`src/rtl/mem_arb_pkg.sv`:
```
// Shared types and constants for the unified memory port arbiter.
package mem_arb_pkg;

  localparam int unsigned DWIDTH   = 32;
  localparam int unsigned WORDSIZE = DWIDTH / 8;
  localparam logic [DWIDTH-1:0] ZERO     = '0;
  localparam logic [31:0]       NOP_INSN = 32'h0000_0013;

  typedef enum logic [1:0] {
    IDLE,
    IF_BUSY,
    LSU_BUSY
  } arb_state_t;

endpackage

```
`src/rtl/arb_watchdog.sv`:
```
// Counts stalled cycles of an outstanding memory access and flags the abort cycle.
module arb_watchdog #(
  parameter int unsigned TIMEOUT = 15
) (
  input  logic clk,
  input  logic rst,
  input  logic busy,
  input  logic ack,
  output logic expire
);

  localparam int unsigned CW = $clog2(TIMEOUT + 1);

  logic [CW-1:0] cnt;

  // The edge that would make the count reach TIMEOUT is the abort edge; ack on it wins.
  assign expire = busy & ~ack & (cnt == CW'(TIMEOUT - 1));

  always_ff @(posedge clk or posedge rst) begin
    if (rst) begin
      cnt <= '0;
    end else if (!busy || ack) begin
      cnt <= '0;
    end else if (cnt != CW'(TIMEOUT)) begin
      cnt <= cnt + CW'(1);
    end
  end

endmodule

```
`src/rtl/mem_port_arbiter.sv`:
```
// Arbitrates the single memory port between instruction fetch and the LSU.
// Optional ARB_PERF_EN adds grant and wait-cycle performance counters.
module mem_port_arbiter
  import mem_arb_pkg::*;
#(
  parameter int unsigned AW         = DWIDTH,
  parameter int unsigned DW         = DWIDTH,
  parameter int unsigned STARVE_MAX = 4,
  parameter int unsigned TIMEOUT    = 15
) (
  input  logic            clk,
  input  logic            rst,
  input  logic            if_req,
  input  logic [AW-1:0]   if_addr,
  output logic [DW-1:0]   if_rdata,
  output logic            if_valid,
  input  logic            lsu_req,
  input  logic            lsu_we,
  input  logic [AW-1:0]   lsu_addr,
  input  logic [DW-1:0]   lsu_wdata,
  input  logic [DW/8-1:0] lsu_be,
  output logic [DW-1:0]   lsu_rdata,
  output logic            lsu_done,
  output logic            mem_req,
  output logic            mem_we,
  output logic [AW-1:0]   mem_addr,
  output logic [DW-1:0]   mem_wdata,
  output logic [DW/8-1:0] mem_be,
  input  logic            mem_ack,
  input  logic [DW-1:0]   mem_rdata,
  output logic            fetch_stall,
  output logic            lsu_stall,
  output logic            err
`ifdef ARB_PERF_EN
  ,
  output logic [31:0]     perf_if_grants,
  output logic [31:0]     perf_lsu_grants,
  output logic [31:0]     perf_wait_cycles
`endif
);

  localparam int unsigned SW = $clog2(STARVE_MAX + 1);

  arb_state_t    state;
  logic [SW-1:0] starve_cnt;
  logic          lsu_grant_c;
  logic          if_grant_c;
  logic          expire;

  assign fetch_stall = if_req & ~if_valid;
  assign lsu_stall   = lsu_req & ~lsu_done;

  // LSU wins unless fetch has been passed over STARVE_MAX times in a row.
  assign lsu_grant_c = (state == IDLE) & lsu_req & (starve_cnt < SW'(STARVE_MAX));
  assign if_grant_c  = (state == IDLE) & ~lsu_grant_c & if_req;

  arb_watchdog #(
    .TIMEOUT (TIMEOUT)
  ) u_watchdog (
    .clk    (clk),
    .rst    (rst),
    .busy   (state != IDLE),
    .ack    (mem_ack),
    .expire (expire)
  );

  always_ff @(posedge clk or posedge rst) begin
    if (rst) begin
      state      <= IDLE;
      starve_cnt <= '0;
      mem_req    <= 1'b0;
      mem_we     <= 1'b0;
      mem_addr   <= '0;
      mem_wdata  <= '0;
      mem_be     <= '0;
      if_rdata   <= '0;
      if_valid   <= 1'b0;
      lsu_rdata  <= '0;
      lsu_done   <= 1'b0;
      err        <= 1'b0;
    end else begin
      if_valid <= 1'b0;
      lsu_done <= 1'b0;
      err      <= 1'b0;
      case (state)
        IDLE: begin
          if (lsu_grant_c) begin
            state      <= LSU_BUSY;
            mem_req    <= 1'b1;
            mem_we     <= lsu_we;
            mem_addr   <= lsu_addr;
            mem_wdata  <= lsu_wdata;
            mem_be     <= lsu_be;
            // Grant condition keeps the count below STARVE_MAX, so +1 saturates there.
            starve_cnt <= if_req ? starve_cnt + SW'(1) : '0;
          end else if (if_grant_c) begin
            state      <= IF_BUSY;
            mem_req    <= 1'b1;
            mem_we     <= 1'b0;
            mem_addr   <= if_addr;
            mem_wdata  <= '0;
            mem_be     <= '1;
            starve_cnt <= '0;
          end else begin
            starve_cnt <= '0;
          end
        end
        IF_BUSY: begin
          if (mem_ack) begin
            state    <= IDLE;
            mem_req  <= 1'b0;
            if_rdata <= mem_rdata;
            if_valid <= 1'b1;
          end else if (expire) begin
            state    <= IDLE;
            mem_req  <= 1'b0;
            if_rdata <= DW'(NOP_INSN);
            if_valid <= 1'b1;
            err      <= 1'b1;
          end
        end
        LSU_BUSY: begin
          if (mem_ack) begin
            state    <= IDLE;
            mem_req  <= 1'b0;
            lsu_done <= 1'b1;
            if (!mem_we) begin
              lsu_rdata <= mem_rdata;
            end
          end else if (expire) begin
            state     <= IDLE;
            mem_req   <= 1'b0;
            lsu_rdata <= DW'(ZERO);
            lsu_done  <= 1'b1;
            err       <= 1'b1;
          end
        end
        default: begin
          state   <= IDLE;
          mem_req <= 1'b0;
        end
      endcase
    end
  end

`ifdef ARB_PERF_EN
  always_ff @(posedge clk or posedge rst) begin
    if (rst) begin
      perf_if_grants   <= '0;
      perf_lsu_grants  <= '0;
      perf_wait_cycles <= '0;
    end else begin
      if (if_grant_c) begin
        perf_if_grants <= perf_if_grants + 32'd1;
      end
      if (lsu_grant_c) begin
        perf_lsu_grants <= perf_lsu_grants + 32'd1;
      end
      if (fetch_stall | lsu_stall) begin
        perf_wait_cycles <= perf_wait_cycles + 32'd1;
      end
    end
  end
`endif

endmodule
```
`config.mk`:
```
export PLATFORM = asap7
export DESIGN_NAME = mem_port_arbiter
export DESIGN_NICKNAME = d
export VERILOG_FILES = /design/src/rtl/mem_arb_pkg.sv /design/src/rtl/arb_watchdog.sv /design/src/rtl/mem_port_arbiter.sv
export SDC_FILE = /design/constraint.sdc
export NUM_CORES = 1
export LEC_CHECK = 0
export ABC_AREA = 1
export BUFFER_PORTS_ARGS = -buffer_cell BUFx2_ASAP7_75t_R
export CORE_MARGIN = 1.2
export CORE_UTILIZATION = 45
export CORNER = TC
export DETAILED_ROUTE_END_ITERATION = 12
export GPL_ROUTABILITY_DRIVEN = 1
export PLACE_DENSITY = 0.83
export RECOVER_POWER = 25
export SLEW_MARGIN = 40
export SYNTH_ARGS = -nofsm -noshare
export SYNTH_HDL_FRONTEND = slang
export SYNTH_SLANG_ARGS = --single-unit
```
`constraint.sdc`:
```
# times in ps, capacitances in fF
create_clock -name clk -period 1230 [get_ports clk]
set_clock_uncertainty 15 [all_clocks]
set_input_delay 0 -clock clk [delete_from_list [all_inputs] [get_ports clk]]
set_output_delay 0 -clock clk [all_outputs]
set_load 5 [all_outputs]
```
==> After elaboration in Yosys (flattened, before gate mapping) <==
Index checks and enable logic that the tools add are counted.
W data, S select, Z words.
{ "op_classes": {"order_cmp": 1, "shifts": 0, "mux": 33, "n_mul": 0, "n_div": 0, "eq_ne": 7, "reduce_logical": 12, "add_sub_neg": 2, "bitwise": 12} }
{ "ops": {"columns": ["cell", "count"], "rows": [
  ["$mux W32", 9],
  ["$mux W4", 4],
  ["$mux W1", 12],
  ["$and A1 B1 Y1", 8],
  ["$mux W2", 4],
  ["$reduce_bool A2 Y1", 4],
  ["$mux W3", 2],
  ["$reduce_and A2 Y1", 3],
  ["$add A4 B1 Y4 const B", 1],
  ["$eq A4 B4 Y1 const B", 1],
  ["$ne A4 B4 Y1 const B", 1],
  ["$not A1 Y1", 4],
  ["$pmux W2 S2", 1],
  ["$add A3 B1 Y3 const B", 1],
  ["$lt A3 B3 Y1 const B", 1],
  ["$ne A3 B1 Y1 const B", 1],
  ["$ne A3 B3 Y1 const B", 1],
  ["$reduce_and A3 Y1", 1],
  ["$eq A2 B1 Y1 const B", 1],
  ["$eq A2 B2 Y1 const B", 1],
  ["$logic_not A2 Y1", 1],
  ["$ne A2 B2 Y1 const B", 1],
  ["$pmux W1 S2", 1],
  ["$reduce_or A2 Y1", 1],
  ["other kinds (2)", 2]
]} }
{ "word_totals": {"mem_bits_ro": 0, "reg_bits": 146, "output_inout_bits": 139, "latch_bits": 0, "ram_bits": 0, "mem_count": 0, "wordCells": 80} }

==> Logic depth before layout (Yosys ltp) <==
Gate-level depths: netlist (run 1).
{ "depth": {"ltp_word": 9, "mapped_depth": 7} }

==> Hierarchy <==
A second synthesis (run 1) with hierarchy kept.
{ "hier_totals": {"hier_cells": 750, "hier_area_um2": 109.642} }
{ "modules_own_cells": {"columns": ["mod", "cells_each", "n_inst", "area_each_um2"], "rows": [
  ["mem_port_arbiter", 725, 1, 106.113],
  ["arb_watchdog", 25, 1, 3.528]
]} }

==> Least setup slack after synthesis (run 1) <==
No wires, ideal clock.
{ "synth_path": {"path_kind": "reg2reg", "startpoint": "register state[0]", "endpoint": "register lsu_rdata[28]", "path_stages_with_launch": 7, "synth_period_minus_slack_ps": 272.7, "slack_ps": 957.3, "t_arrival_ps": 234.7, "cell_sequence": "DFFASRHQNx1 -> AOI21x1 -> INVx3 -> OAI21x1 -> BUFx12f -> NAND3x1 -> NAND2x2"} }
{ "synth_between": {"elab_chain_cells": 5, "elab_cells_between_ends": 6, "cone_classes": "eq/ne (1); bitwise (2); reduce/logical (3)"} }
{ "synth_lines": {"columns": ["element", "line_no", "rtl"], "rows": [
  ["start, declared", "mem_port_arbiter.sv:44", "arb_state_t state;"],
  ["start signal, assigned", "mem_port_arbiter.sv:69", "state <= IDLE;"],
  ["start signal, assigned", "mem_port_arbiter.sv:88", "state <= LSU_BUSY;"],
  ["start signal, assigned", "mem_port_arbiter.sv:97", "state <= IF_BUSY;"],
  ["$reduce_bool A2 Y1", "mem_port_arbiter.sv:62", ".busy (state != IDLE),"],
  ["$and A1 B1 Y1 (2 in a row)", "arb_watchdog.sv:17", "assign expire = busy & ~ack & (cnt == CW'(TIMEOUT - 1));"],
  ["$reduce_bool A2 Y1 (no line)", null, null],
  ["$reduce_and A3 Y1 (no line) (*)", null, null],
  ["end signal, assigned", "mem_port_arbiter.sv:128", "lsu_rdata <= mem_rdata;"],
  ["end signal, assigned", "mem_port_arbiter.sv:133", "lsu_rdata <= DW'(ZERO);"],
  ["end, declared", "mem_port_arbiter.sv:22", "output logic [DW-1:0] lsu_rdata,"]
]} }
Every way passes the cells marked *; elsewhere a longest branch is shown, timed or not.
A chain may end at the register's enable or synchronous reset.

==> Worst setup path in the final report (run 1) <==
{ "layout_path": {"startpoint": "register state[1]", "endpoint": "register mem_addr[28]"} }
{ "layout_between": {"elab_chain_cells": 8, "elab_cells_between_ends": 9, "cone_classes": "mux (1); bitwise (5); reduce/logical (3)"} }
{ "layout_lines": {"columns": ["element", "line_no", "rtl"], "rows": [
  ["$logic_not A2 Y1 (*)", "mem_port_arbiter.sv:54, mem_port_arbiter.sv:55, mem_port_arbiter.sv:85", null],
  ["$and A1 B1 Y1 (2 in a row)", "mem_port_arbiter.sv:54", "assign lsu_grant_c = (state == IDLE) & lsu_req & (starve_cnt < SW'(STARVE_MAX));"],
  ["$not A1 Y1", "mem_port_arbiter.sv:55", "assign if_grant_c = (state == IDLE) & ~lsu_grant_c & if_req;"],
  ["$and A1 B1 Y1 (2 in a row)", "mem_port_arbiter.sv:55", null],
  ["$reduce_bool A2 Y1 (no line)", null, null],
  ["$reduce_and A2 Y1 (no line)", null, null],
  ["end signal, assigned", "mem_port_arbiter.sv:91", "mem_addr <= lsu_addr;"],
  ["end signal, assigned", "mem_port_arbiter.sv:100", "mem_addr <= if_addr;"],
  ["end, declared", "mem_port_arbiter.sv:26", "output logic [AW-1:0] mem_addr,"]
]} }
Marked as above.

==> results of run 1 <==
==> sequential cells by signal, indices dropped and copies added (netlist names), 2 cells and up <==
name            count
if_rdata           32
lsu_rdata          32
mem_addr           32
mem_wdata          32
mem_be              4
u_watchdog.cnt      4
starve_cnt          3
state               2
==> power by group through the flow <==
stage,Clock [mW],Combinational [mW],Sequential [mW]
2_1_floorplan,0,0.334,0.251
3_3_place_gp,0,0.419,0.254
3_5_place_dp,0,0.431,0.256
4_1_cts,0.140,0.489,0.253
5_1_grt,0.144,0.571,0.258
6_report,0.141,0.553,0.256
==> cell type report <==
class | count | area [um^2] | share of cell area
multi-input cells | 402 | 42.7 | 0.227
flip-flops and latches | 146 | 55.3 | 0.294
clock inverters | 10 | 1.66 | 0.00883
tie cells | 146 | 6.39 | 0.0339
well taps | 114 | 3.32 | 0.0177
clock buffers | 22 | 4.33 | 0.0230
inverters | 193 | 8.56 | 0.0455
repair buffers | 879 | 65.8 | 0.350
==> worst min-delay path: stages <==
cell	delay (ps)
BUFx2	15
BUFx2	17
BUFx2	17
AO22x1	21
BUFx2	18
==> per-stage QoR <==
stage / cell area (um^2) / instances / worst slack (ps)
detailed placement: 139 / 1291 / 849
finish: 188 / 1912 / 804
global placement: 137 / 1284 / 783
global route: 188 / 1912 / 794
floorplan: 117 / 931 / 820
CTS: 164 / 1589 / 833
==> routing by layer <==
layer | routed length, um | global-route usage | vias up | part of all wire
M3 | 2230 | 0.248 | 1182 | 0.55
M6 | 0 | 0 | 0 | 0
M7 | 0 | 0 | - | 0
M2 | 1060 | 0.223 | 6169 | 0.26
M1 | - | - | 4248 | -
M4 | 486 | 0.0351 | 269 | 0.12
M5 | 308 | 0.0484 | 0 | 0.075
==> repair_timing <==
action	CTS	global route
endpoints found under the hold margin	221	134
gates resized for setup	0	0
hold buffers	266	319
==> how the worst max path moves through the flow <==
| stage | start | slack [ps] | end |
|---|---|---|---|
| 2_1_floorplan | rst | 820 | err$_DFF_PP0_ |
| 3_3_place_gp | state[0]$_DFFE_PP0P_ | 783 | lsu_rdata[28]$_DFFE_PP0P_ |
| 3_5_place_dp | state[1]$_DFFE_PP0P_ | 849 | mem_wdata[19]$_DFFE_PP0P_ |
| 4_1_cts | state[1]$_DFFE_PP0P_ | 833 | mem_wdata[1]$_DFFE_PP0P_ |
| 5_1_grt | state[1]$_DFFE_PP0P_ | 794 | mem_addr[26]$_DFFE_PP0P_ |
| 6_report | state[1]$_DFFE_PP0P_ | 804 | mem_addr[28]$_DFFE_PP0P_ |
==> cells in the final DEF, fill, tap and decap left out, drive strengths merged <==
| cell type | Yosys | routed |
|---|---|---|
| AND2 | 38 | 38 |
| OAI21 | 98 | 98 |
| AO22 | 33 | 33 |
| AO21 | 35 | 35 |
| NOR2 | 42 | 42 |
| OA211 | 1 | 1 |
| OA21 | 1 | 1 |
| CKINVDC | 0 | 3 |
| AND3 | 4 | 4 |
| TIEHI | 1 | 146 |
| XOR2 | 1 | 1 |
| NAND3 | 32 | 32 |
| DFFASRHQN | 146 | 146 |
| BUF | 44 | 901 |
| AO32 | 2 | 2 |
| OAI22 | 2 | 2 |
| AOI22 | 4 | 4 |
| NAND2 | 100 | 100 |
| INV | 193 | 200 |
| AOI21 | 9 | 9 |
==> cells by family after synthesis <==
| group | after synthesis | share of synthesized area |
|---|---|---|
| xor gates and xnor gates | 1 | 0.00145 |
| AOI/OAI and AO/OA | 185 | 0.191 |
| DFF | 146 | 0.500 |
| and+or+nand+nor | 216 | 0.193 |
| buffers and inverters | 237 | 0.114 |
| other | 1 | 0.000395 |
==> impl_results.md, run 1 <==
* Global-route wire length before repair at around 4.8 mm
* Root Buffer: BUFx4
* Hold Path End: mem_wdata[20]$_DFFE_PP0P_
* Worst skew pair latency at between 80 and 90 ps
* Fillcell total at roughly 900
* WL per Instance at between 2 and 2.5 um
* P_sw at roughly 0.43 mW
* Nets at between 1.5k and 2k
* Clock power share at 0.148
* Crit share post-route at 0.346
* Launching point of the worst reg2reg path: state[1]$_DFFE_PP0P_
* Pint at a little over 0.5 mW
* Reg2Reg Setup Slack at roughly 800 ps
* Detail Placement HPWL at about 1.9 mm
* Count leader, synth: INVx1
* Critical Path RT at around 1300 ps
* Crit-path cells: NAND2x1 > AO21x2 > BUFx12 > BUFx3 > AO21x1 > OAI21x1 > BUFx2 > BUFx2
* Critical Path Sink Type: register
* Hold Path Class: in2reg
* Clock-pin slew on the worst setup and hold paths at about 18 ps
* I/O Buffers at 276
* CTS H-Tree Depth at 4
* First DRT Iteration DRCs at around 240
* Via density at roughly 6.2
* WHS Path Cells at 5
* Core Util, Final at 0.783
* WL final at 4.08 mm
* Cells on worst reg2reg path at 8
* Ports at 277
* Fin. max-slew vios at 0
* Post-synthesis cell area at 111 um^2
* R2R Path End: mem_addr[28]$_DFFE_PP0P_
* Switching share of power at 0.456
* Drt pass-1 iters at 4
* Tightest Pin Transition at about 180 ps
* Sequential area share after synthesis at 0.500
* Gr ovfl total at 0
* Final TNS setup at 0 ps
* Fmax at 2.35 GHz
* Die Ht at roughly 18 um
* Register share of total power at 0.270
* Leak at between 100 and 150 nW
* Vias at ~12k
* Largest net degree at the start of global routing at 73
* Worst path slowest cell: DFFASRHQNx1
* Max stage delay on crit path at roughly 83 ps
* Initial core utilization at 0.461
* RSZ-0062 raised after global routing: no
* Comb power frac at 0.582
* Setup bufs post-CTS at 0
* Antenna Cells at 0
* Ys Warns at 1
* Number of global-route vias before repair at around 9.4k
* Delay-heaviest family, CP: buffers and inverters
* GRT Resource Usage Total at 0.113
* Violated checks: hold timing
* PwrDens at between 5000 and 6000 nW/um^2
* Hold Startpoint: lsu_wdata[20]
* FP Rows at 57
* Synth async-reset ratio at 1.00
* # setup viols final at 0
* CTS sink cnt at roughly 150
* Crit path buf inv count at 4
* Placeable Area at approximately 240 um^2
* Syn Area/Cell at about 0.14 um^2
* Area growth, synth to finish at 69.9%
* #FFs+latches synth at 146
* Synth area leaders: DFFASRHQNx1 50%, OAI21x1 10%, NAND2x1 7.8%, INVx1 7.5%, NAND3x1 4.6%
* Final hold violations at 25
* WP data arrival at about 490 ps
* Min Tclk post-route at 426 ps
* Share of cells above drive strength 1 at 0.533
* Max-cap violations at 0
* CTS tree: done
* Synth Flop Type: DFFASRHQNx1
* Die area at about 330 um^2
* Tot Pwr at approximately 0.95 mW
* Largest area contributor in the netlist: DFFASRHQNx1
* Peak supply drop at 2250 uV
* Post-synth cell types at 26
* Status: finished, violations left
* Relative slew margins at 0.440
* Most used cell, CP: BUFx2
* Residual DRC at 0
* WS Path Type: reg2reg
* CP Launch Type: register
* GP Congestion at about 0.55
* Synth Instances at ~800
* Die Wd at between 15 and 20 um
* Crit path depth at 8
* DRT antenna net count at 0
* Hold slack at -27.1 ps
* CTS Buf Count at 17
* Post-synth top cells: 191 x INVx1, 146 x DFFASRHQNx1, 99 x NAND2x1
* Crit path max fanout at between 50 and 60
* Yosys top cell area share at 0.500
* Max clock buf depth at 2
No activity file was read; power rests on OpenSTA's default activity.
==> run 2, diff against run 1 <==
ABC_AREA = 0   (was 1)
PLACE_DENSITY = 0.88   (was 0.83)
clock period = 344 ps   (was 1230 ps; I/O delays follow)
==> run 2 against run 1 <==
Effect of this change:
- the run still ends with hold timing unresolved
- count of clock-buffer cells in the layout is 2 lower
- via count is 8.8% lower
- area after synthesis is 15% lower
- utilization is 1.1 points higher
- design area is 13% lower
- first-iteration DRC count is 87% higher
- synthesized cell count is 23% lower
- die area is 13% lower
- worst setup slack worse by 790 ps
- global-route usage is 0.40 points higher
==> impl_results.md, run 2 <==
* Die area at 285 um^2
* CTS tree: done
* Syn Area/Cell at around 0.16 um^2
* Post-synth top cells: 158 x INVx1, 146 x DFFASRHQNx1, 132 x AO32x1
* Share of cells above drive strength 1 at 0.577
* CP Launch Type: register
* Hold Path End: mem_wdata[19]$_DFFE_PP0P_
* Count leader, synth: INVx1
* CTS sink cnt at 146
* Placeable Area at approximately 210 um^2
* Launching point of the worst reg2reg path: starve_cnt[2]$_DFFE_PP0P_
* Violated checks: hold timing
* Synth Instances at between 600 and 700
* Gr ovfl total at 0
* Fmax at 3.01 GHz
* Tot Pwr at ~3.2 mW
* I/O Buffers at approximately 280
* Cells on worst reg2reg path at 6
* Dpl cells at between 1k and 1.5k
* Synth async-reset ratio at 1.00
* Ports at between 200 and 300
* Post-synth cell types at 28
* R2R Path End: mem_addr[1]$_DFFE_PP0P_
* WS Path Type: reg2reg
* Clock power share at 0.150
* Largest area contributor in the netlist: DFFASRHQNx1
* Hold Startpoint: lsu_wdata[19]
* #FFs+latches synth at 146
* CTS H-Tree Depth at 4
* Yosys top cell area share at 0.586
* Detail Placement HPWL at around 1.8 mm
* Final hold violations at 46
* Sequential area share after synthesis at 0.586
* GP Congestion at ~0.56
* Root Buffer: BUFx4
* Pint at between 1.5 and 2 mW
* Vias at around 11k
* Worst skew pair latency at between 80 and 90 ps
* Die Ht at around 17 um
* Hold slack at -23.3 ps
* Final TNS setup at 0 ps
* Global-route wire length before repair at roughly 4.3 mm
* Antenna Cells at 0
* Most common cell after layout, fill and taps aside: BUFx2
* Peak supply drop at between 6000 and 7000 uV
* PwrDens at 19,400 nW/um^2
* CTS Buf Count at 17
* Max clock buf depth at 2
* # setup viols final at 0
* Status: finished, violations left
* Nets at around 1.6k
* Min Tclk post-route at between 300 and 400 ps
* WL final at approximately 3.6 mm
* FP Rows at 53
* Post-CTS Resized at 0
* Fin. max-slew vios at 0
* Crit share post-route at 0.967
* WP data arrival at approximately 380 ps
* Leak at 113 nW
* Most frequent cells in the layout: 778 x BUFx2, 157 x INVx1, 146 x DFFASRHQNx1, 146 x TIEHIx1, 132 x AO32x1
* WHS Path Cells at 5
* Relative slew margins at 0.441
* Number of global-route vias before repair at 8,481
* Tightest Pin Transition at 179 ps
* Reg2Reg Setup Slack at about 11 ps
* First DRT Iteration DRCs at about 440
* GRT Resource Usage Total at 0.117
* Switching share of power at 0.425
* Area growth, synth to finish at 73.3%
* Comb power frac at 0.548
* Drt pass-1 iters at 4
* Clock-pin slew on the worst setup and hold paths at approximately 17 ps
* Synth area leaders: DFFASRHQNx1 59%, AO32x1 16%, INVx1 7.3%, AO22x2 4.6%, BUFx2 3.3%
* Ys Warns at 1
* WL per Instance at about 2.2 um
* Hold Path Class: in2reg
* Die Wd at 16.9 um
* Post-synthesis cell area at between 90 and 100 um^2
* Critical Path Sink Type: register
* Crit path max fanout at 32
* Register share of total power at 0.302
* Critical Path RT at 393 ps
* Residual DRC at 0
* P_sw at 1.35 mW
* Via density at around 6.7
* Initial core utilization at 0.458
* Largest net degree at the start of global routing at 71
* Synth Flop Type: DFFASRHQNx1
* Finished Layout Cells at 1,627
* Max-cap violations at 0
* DRT antenna net count at 0
* RSZ-0062 raised after global routing: no
==> run 2: worst max-delay path, cell delays in order (launching register included) <==
cell         delay, ps
DFFASRHQNx1         77
NAND2x1             32
AND2x2              63
AO32x1              48
BUFx2               21
AO32x1              24
BUFx2               21
==> run 2: cell families after synthesis <==
logic type	after synthesis	share of synthesized area
DFF	146	0.586
AOI/OAI and AO/OA	179	0.232
buffers and inverters	213	0.120
other	1	0.000463
and+or+nand+nor	62	0.0608
adders and majority gates	1	0.00139
==> run 2: repair_timing <==
action / in CTS / in global routing
hold endpoints to repair: 213 / 273
hold buffers: 227 / 272
setup buffers: 0 / 0
==> run 2: worst max-delay path by stage <==
stage	slack (ps)	cells after the start	start	endpoint
3_3_place_gp	51	4	u_watchdog.cnt[1]$_DFFE_PP0P_	lsu_rdata[20]$_DFFE_PP0P_
5_1_grt	6	6	starve_cnt[2]$_DFFE_PP0P_	mem_addr[20]$_DFFE_PP0P_
6_report	11	6	starve_cnt[2]$_DFFE_PP0P_	mem_addr[1]$_DFFE_PP0P_
2_1_floorplan	88	5	u_watchdog.cnt[2]$_DFFE_PP0P_	if_rdata[10]$_DFFE_PP0P_
3_5_place_dp	47	4	u_watchdog.cnt[1]$_DFFE_PP0P_	lsu_rdata[19]$_DFFE_PP0P_
4_1_cts	26	5	u_watchdog.cnt[1]$_DFFE_PP0P_	lsu_rdata[19]$_DFFE_PP0P_
==> run 2: per-layer routing <==
metal / GRT usage / wire (um) / vias to the layer above
M1: - / - / 3771
M4: 0.0613 / 592 / 190
M3: 0.245 / 1930 / 1343
M2: 0.236 / 947 / 5508
M5: 0.0337 / 158 / 6
M6: 0 / 2 / 2
M7: 0 / 1 / -
==> run 2: metrics by stage <==
| step | util | instance area (um^2) | worst slack (ps) | hold slack, ps |
|---|---|---|---|---|
| final | 0.794 | 164 | 11.3 | -23.3 |
| after global routing | 0.794 | 164 | 6.38 | -26.7 |
| after CTS | 0.697 | 144 | 25.8 | -74.0 |
| after detailed placement | 0.591 | 122 | 47.0 | 11.7 |
| after global placement | 0.591 | 122 | 51.1 | 11.1 |
| after floorplan | - | 101 | 88.0 | -9.29 |
==> run 2: layout make-up <==
type                            count  area (um^2)
Timing Repair Buffer              797         58.7
Clock buffer                       20         3.92
Multi-Input combinational cell    242         27.8
Clock inverter                     12         1.59
Tie cell                          146         6.39
Tap cell                          106         3.09
Inverter                          158         6.95
Sequential cell                   146         55.3
Fill cell                         716         42.5
==> run 2: power by group through the flow <==
stage	combinational [mW]	clock, mW	sequential, mW
after floorplan	1.02	0	0.928
after global placement	1.36	0	0.949
after detailed placement	1.37	0	0.954
after CTS	1.54	0.475	0.943
after global routing	1.79	0.491	0.966
final	1.74	0.477	0.958
==> run 3, diff against run 2 <==
SYNTH_HIERARCHICAL = 1   (was default)
SYNTH_MINIMUM_KEEP_SIZE = 0   (was default)
==> run 3 against run 2 <==
Effect of this change:
- the run ends with hold timing, setup timing unresolved
- critical path depth up 1
- non-clock buffer count down 12
- combinational power down 16%
- first-iteration DRC count down 27%
- worst setup slack worse by 15 ps
- critical endpoint is now lsu_rdata[16]$_DFFE_PP0P_
==> impl_results.md, run 3 <==
* Worst path slowest cell: DFFASRHQNx1
* Via density at approximately 6.8
* FP Rows at between 50 and 60
* Crit path max fanout at 32
* Clock-pin slew on the worst setup and hold paths at around 19 ps
* CP Launch Type: register
* Hold Path Class: in2reg
* Yosys top cell area share at 0.600
* Largest net degree at the start of global routing at a little under 70
* First DRT Iteration DRCs at 323
* Synth Instances at about 590
* Global-route wire length before repair at ~4.3 mm
* WP data arrival at approximately 400 ps
* Violated checks: hold timing, setup timing
* Launching point of the worst reg2reg path: state[0]$_DFFE_PP0P_
* WL final at ~3.9 mm
* Synth async-reset ratio at 1.00
* Setup ws final at -3.98 ps
* Most used cell, CP: AO21x1
* Gr ovfl total at 0
* Share of cells above drive strength 1 at 0.580
* Peak supply drop at 5600 uV
* Syn Area/Cell at ~0.16 um^2
* CTS Buf Count at 17
* Hold slack at -24.3 ps
* Synth area leaders: DFFASRHQNx1 60%, AO32x1 12%, INVx1 7.1%, AO21x1 3.7%, AND4x1 3.7%
* Crit-path cells: AND2x4 > INVx1 > AND2x2 > AND3x1 > AO21x1 > NAND2x2 > AO21x1
* WL per Instance at around 2.4 um
* Reg2Reg Setup Slack at -4 ps
* Tot Pwr at 2.79 mW
* CTS H-Tree Depth at 4
* Root Buffer: BUFx4
* Number of global-route vias before repair at about 8.3k
* Post-synthesis cell area at 92.2 um^2
* Relative slew margins at 0.0890
* CTS sink cnt at 146
* Ports at 277
* Max-cap violations at 0
* Antenna Cells at 0
* Worst skew pair latency at between 80 and 90 ps
* Leak at 114 nW
* Die Wd at between 15 and 20 um
* Fillcell total at between 600 and 700
* Final TNS setup at -5.33 ps
* Detail Placement HPWL at roughly 1.8 mm
* Vias at between 10k and 15k
* Delay-heaviest family, CP: simple AND/OR/NAND/NOR gates
* WHS Path Cells at 5
* Critical Path Sink Type: register
* I/O Buffers at around 280
* Setup bufs post-CTS at 0
* Max stage delay on crit path at between 70 and 80 ps
* Synth Flop Type: DFFASRHQNx1
* Crit path launch: state[0]$_DFFE_PP0P_
* Most common cell after layout, fill and taps aside: BUFx2
* Residual DRC at 0
* Nets at around 1.6k
* Die area at approximately 280 um^2
* Fin. max-slew vios at 0
* Post-CTS Resized at 0
* Hold Startpoint: lsu_addr[16]
* Count leader, synth: INVx1
* Final hold violations at 36
* Tightest Pin Transition at 292 ps
* Crit path buf inv count at 1
* Most frequent cells in the layout: 773 x BUFx2, 149 x INVx1, 146 x DFFASRHQNx1, 146 x TIEHIx1, 94 x AO32x1
* Drt pass-1 iters at 4
* Die Ht at roughly 17 um
* Multi-input logic area at ~26 um^2
* Min Tclk post-route at about 350 ps
* Initial core utilization at 0.461
* Post-synth cell types at 29
* GRT Resource Usage Total at 0.120
* PwrDens at around 17,000 nW/um^2
* Critical Path RT at slightly below 400 ps
* Hold Path End: mem_addr[16]$_DFFE_PP0P_
* Cells on worst reg2reg path at 7
* Crit share post-route at 1.01
* Max clock buf depth at 2
* GP Congestion at between 0.5 and 0.6
* CTS tree: done
* Sequential area share after synthesis at 0.600
* RSZ-0062 raised after global routing: yes
* Reg area at between 50 and 60 um^2
* R2R Path End: lsu_rdata[16]$_DFFE_PP0P_
* Post-synth top cells: 150 x INVx1, 146 x DFFASRHQNx1, 94 x AO32x1
* # setup viols final at 3
* DRT antenna net count at 0
* WS Path Type: reg2reg
* #FFs+latches synth at ~150
* Status: finished, violations left
* Area growth, synth to finish at 74.9%
* Ys Warns at 33
* Fmax at about 2.9 GHz
* Largest area contributor in the netlist: DFFASRHQNx1
* Placeable Area at about 200 um^2
-- run 3: final cells by class --
| cell class | instances | area share |
|---|---|---|
| repair buffers | 785 | 0.357 |
| flip-flops and latches | 146 | 0.343 |
| multi-input cells | 246 | 0.162 |
| inverters | 152 | 0.0415 |
| tie cells | 146 | 0.0396 |
| clock buffers | 18 | 0.0220 |
| well taps | 104 | 0.0188 |
| clock inverters | 14 | 0.0157 |
-- run 3: worst max path at each step --
stage	endpoint	slack, ps	cells after the start
global route	lsu_rdata[16]$_DFFE_PP0P_	-7	7
finish	lsu_rdata[16]$_DFFE_PP0P_	-4	7
detailed placement	lsu_rdata[28]$_DFFE_PP0P_	12	7
floorplan	lsu_rdata[0]$_DFFE_PP0P_	21	8
CTS	lsu_rdata[18]$_DFFE_PP0P_	11	7
global placement	lsu_rdata[13]$_DFFE_PP0P_	20	7
-- run 3: cell families after synthesis --
kind of cell | count (synthesis) | synth area share
other | 2 | 0.000949
DFF | 146 | 0.600
AOI/OAI and AO/OA | 183 | 0.215
adders and majority gates | 1 | 0.00142
buffers and inverters | 200 | 0.115
and+or+nand+nor | 62 | 0.0675
-- run 3: repair_timing --
item | in CTS | in global routing
endpoints found under the setup margin | 0 | 11
endpoints found under the hold margin | 211 | 131
hold buffers | 226 | 269
-- run 3: report_power, final --
group | switching (mW) | internal, mW
sequential | 0.0869 | 0.770
clock | 0.236 | 0.238
combinational | 0.878 | 0.578
total | 1.20 | 1.59
-- run 3: tightest hold or removal path, delay by kind of cell --
kind            cells  cell delay, ps
buf+inv             3              50
compound gates      2              40
-- run 3: routing by layer --
metal / global-route usage / up-vias / wire length, um
M7: 0 / - / 0
M5: 0.0496 / 0 / 329
M4: 0.0476 / 278 / 567
M3: 0.252 / 1415 / 2020
M2: 0.241 / 5605 / 955
M6: 0 / 0 / 0
M1: - / 3704 / -
-- run 3: through the flow --
step | utilization | area (um^2) | cells | setup WS (ps) | hold slack, ps
finish | 0.806 | 161 | 1611 | -3.98 | -24.3
global placement | 0.596 | 119 | 1084 | 19.8 | -3.18
detailed placement | 0.596 | 119 | 1084 | 12.1 | -3.19
CTS | 0.709 | 142 | 1342 | 10.8 | -64.1
floorplan | - | 98.5 | 738 | 21.3 | -27.5
global route | 0.806 | 161 | 1611 | -7.43 | -25.9
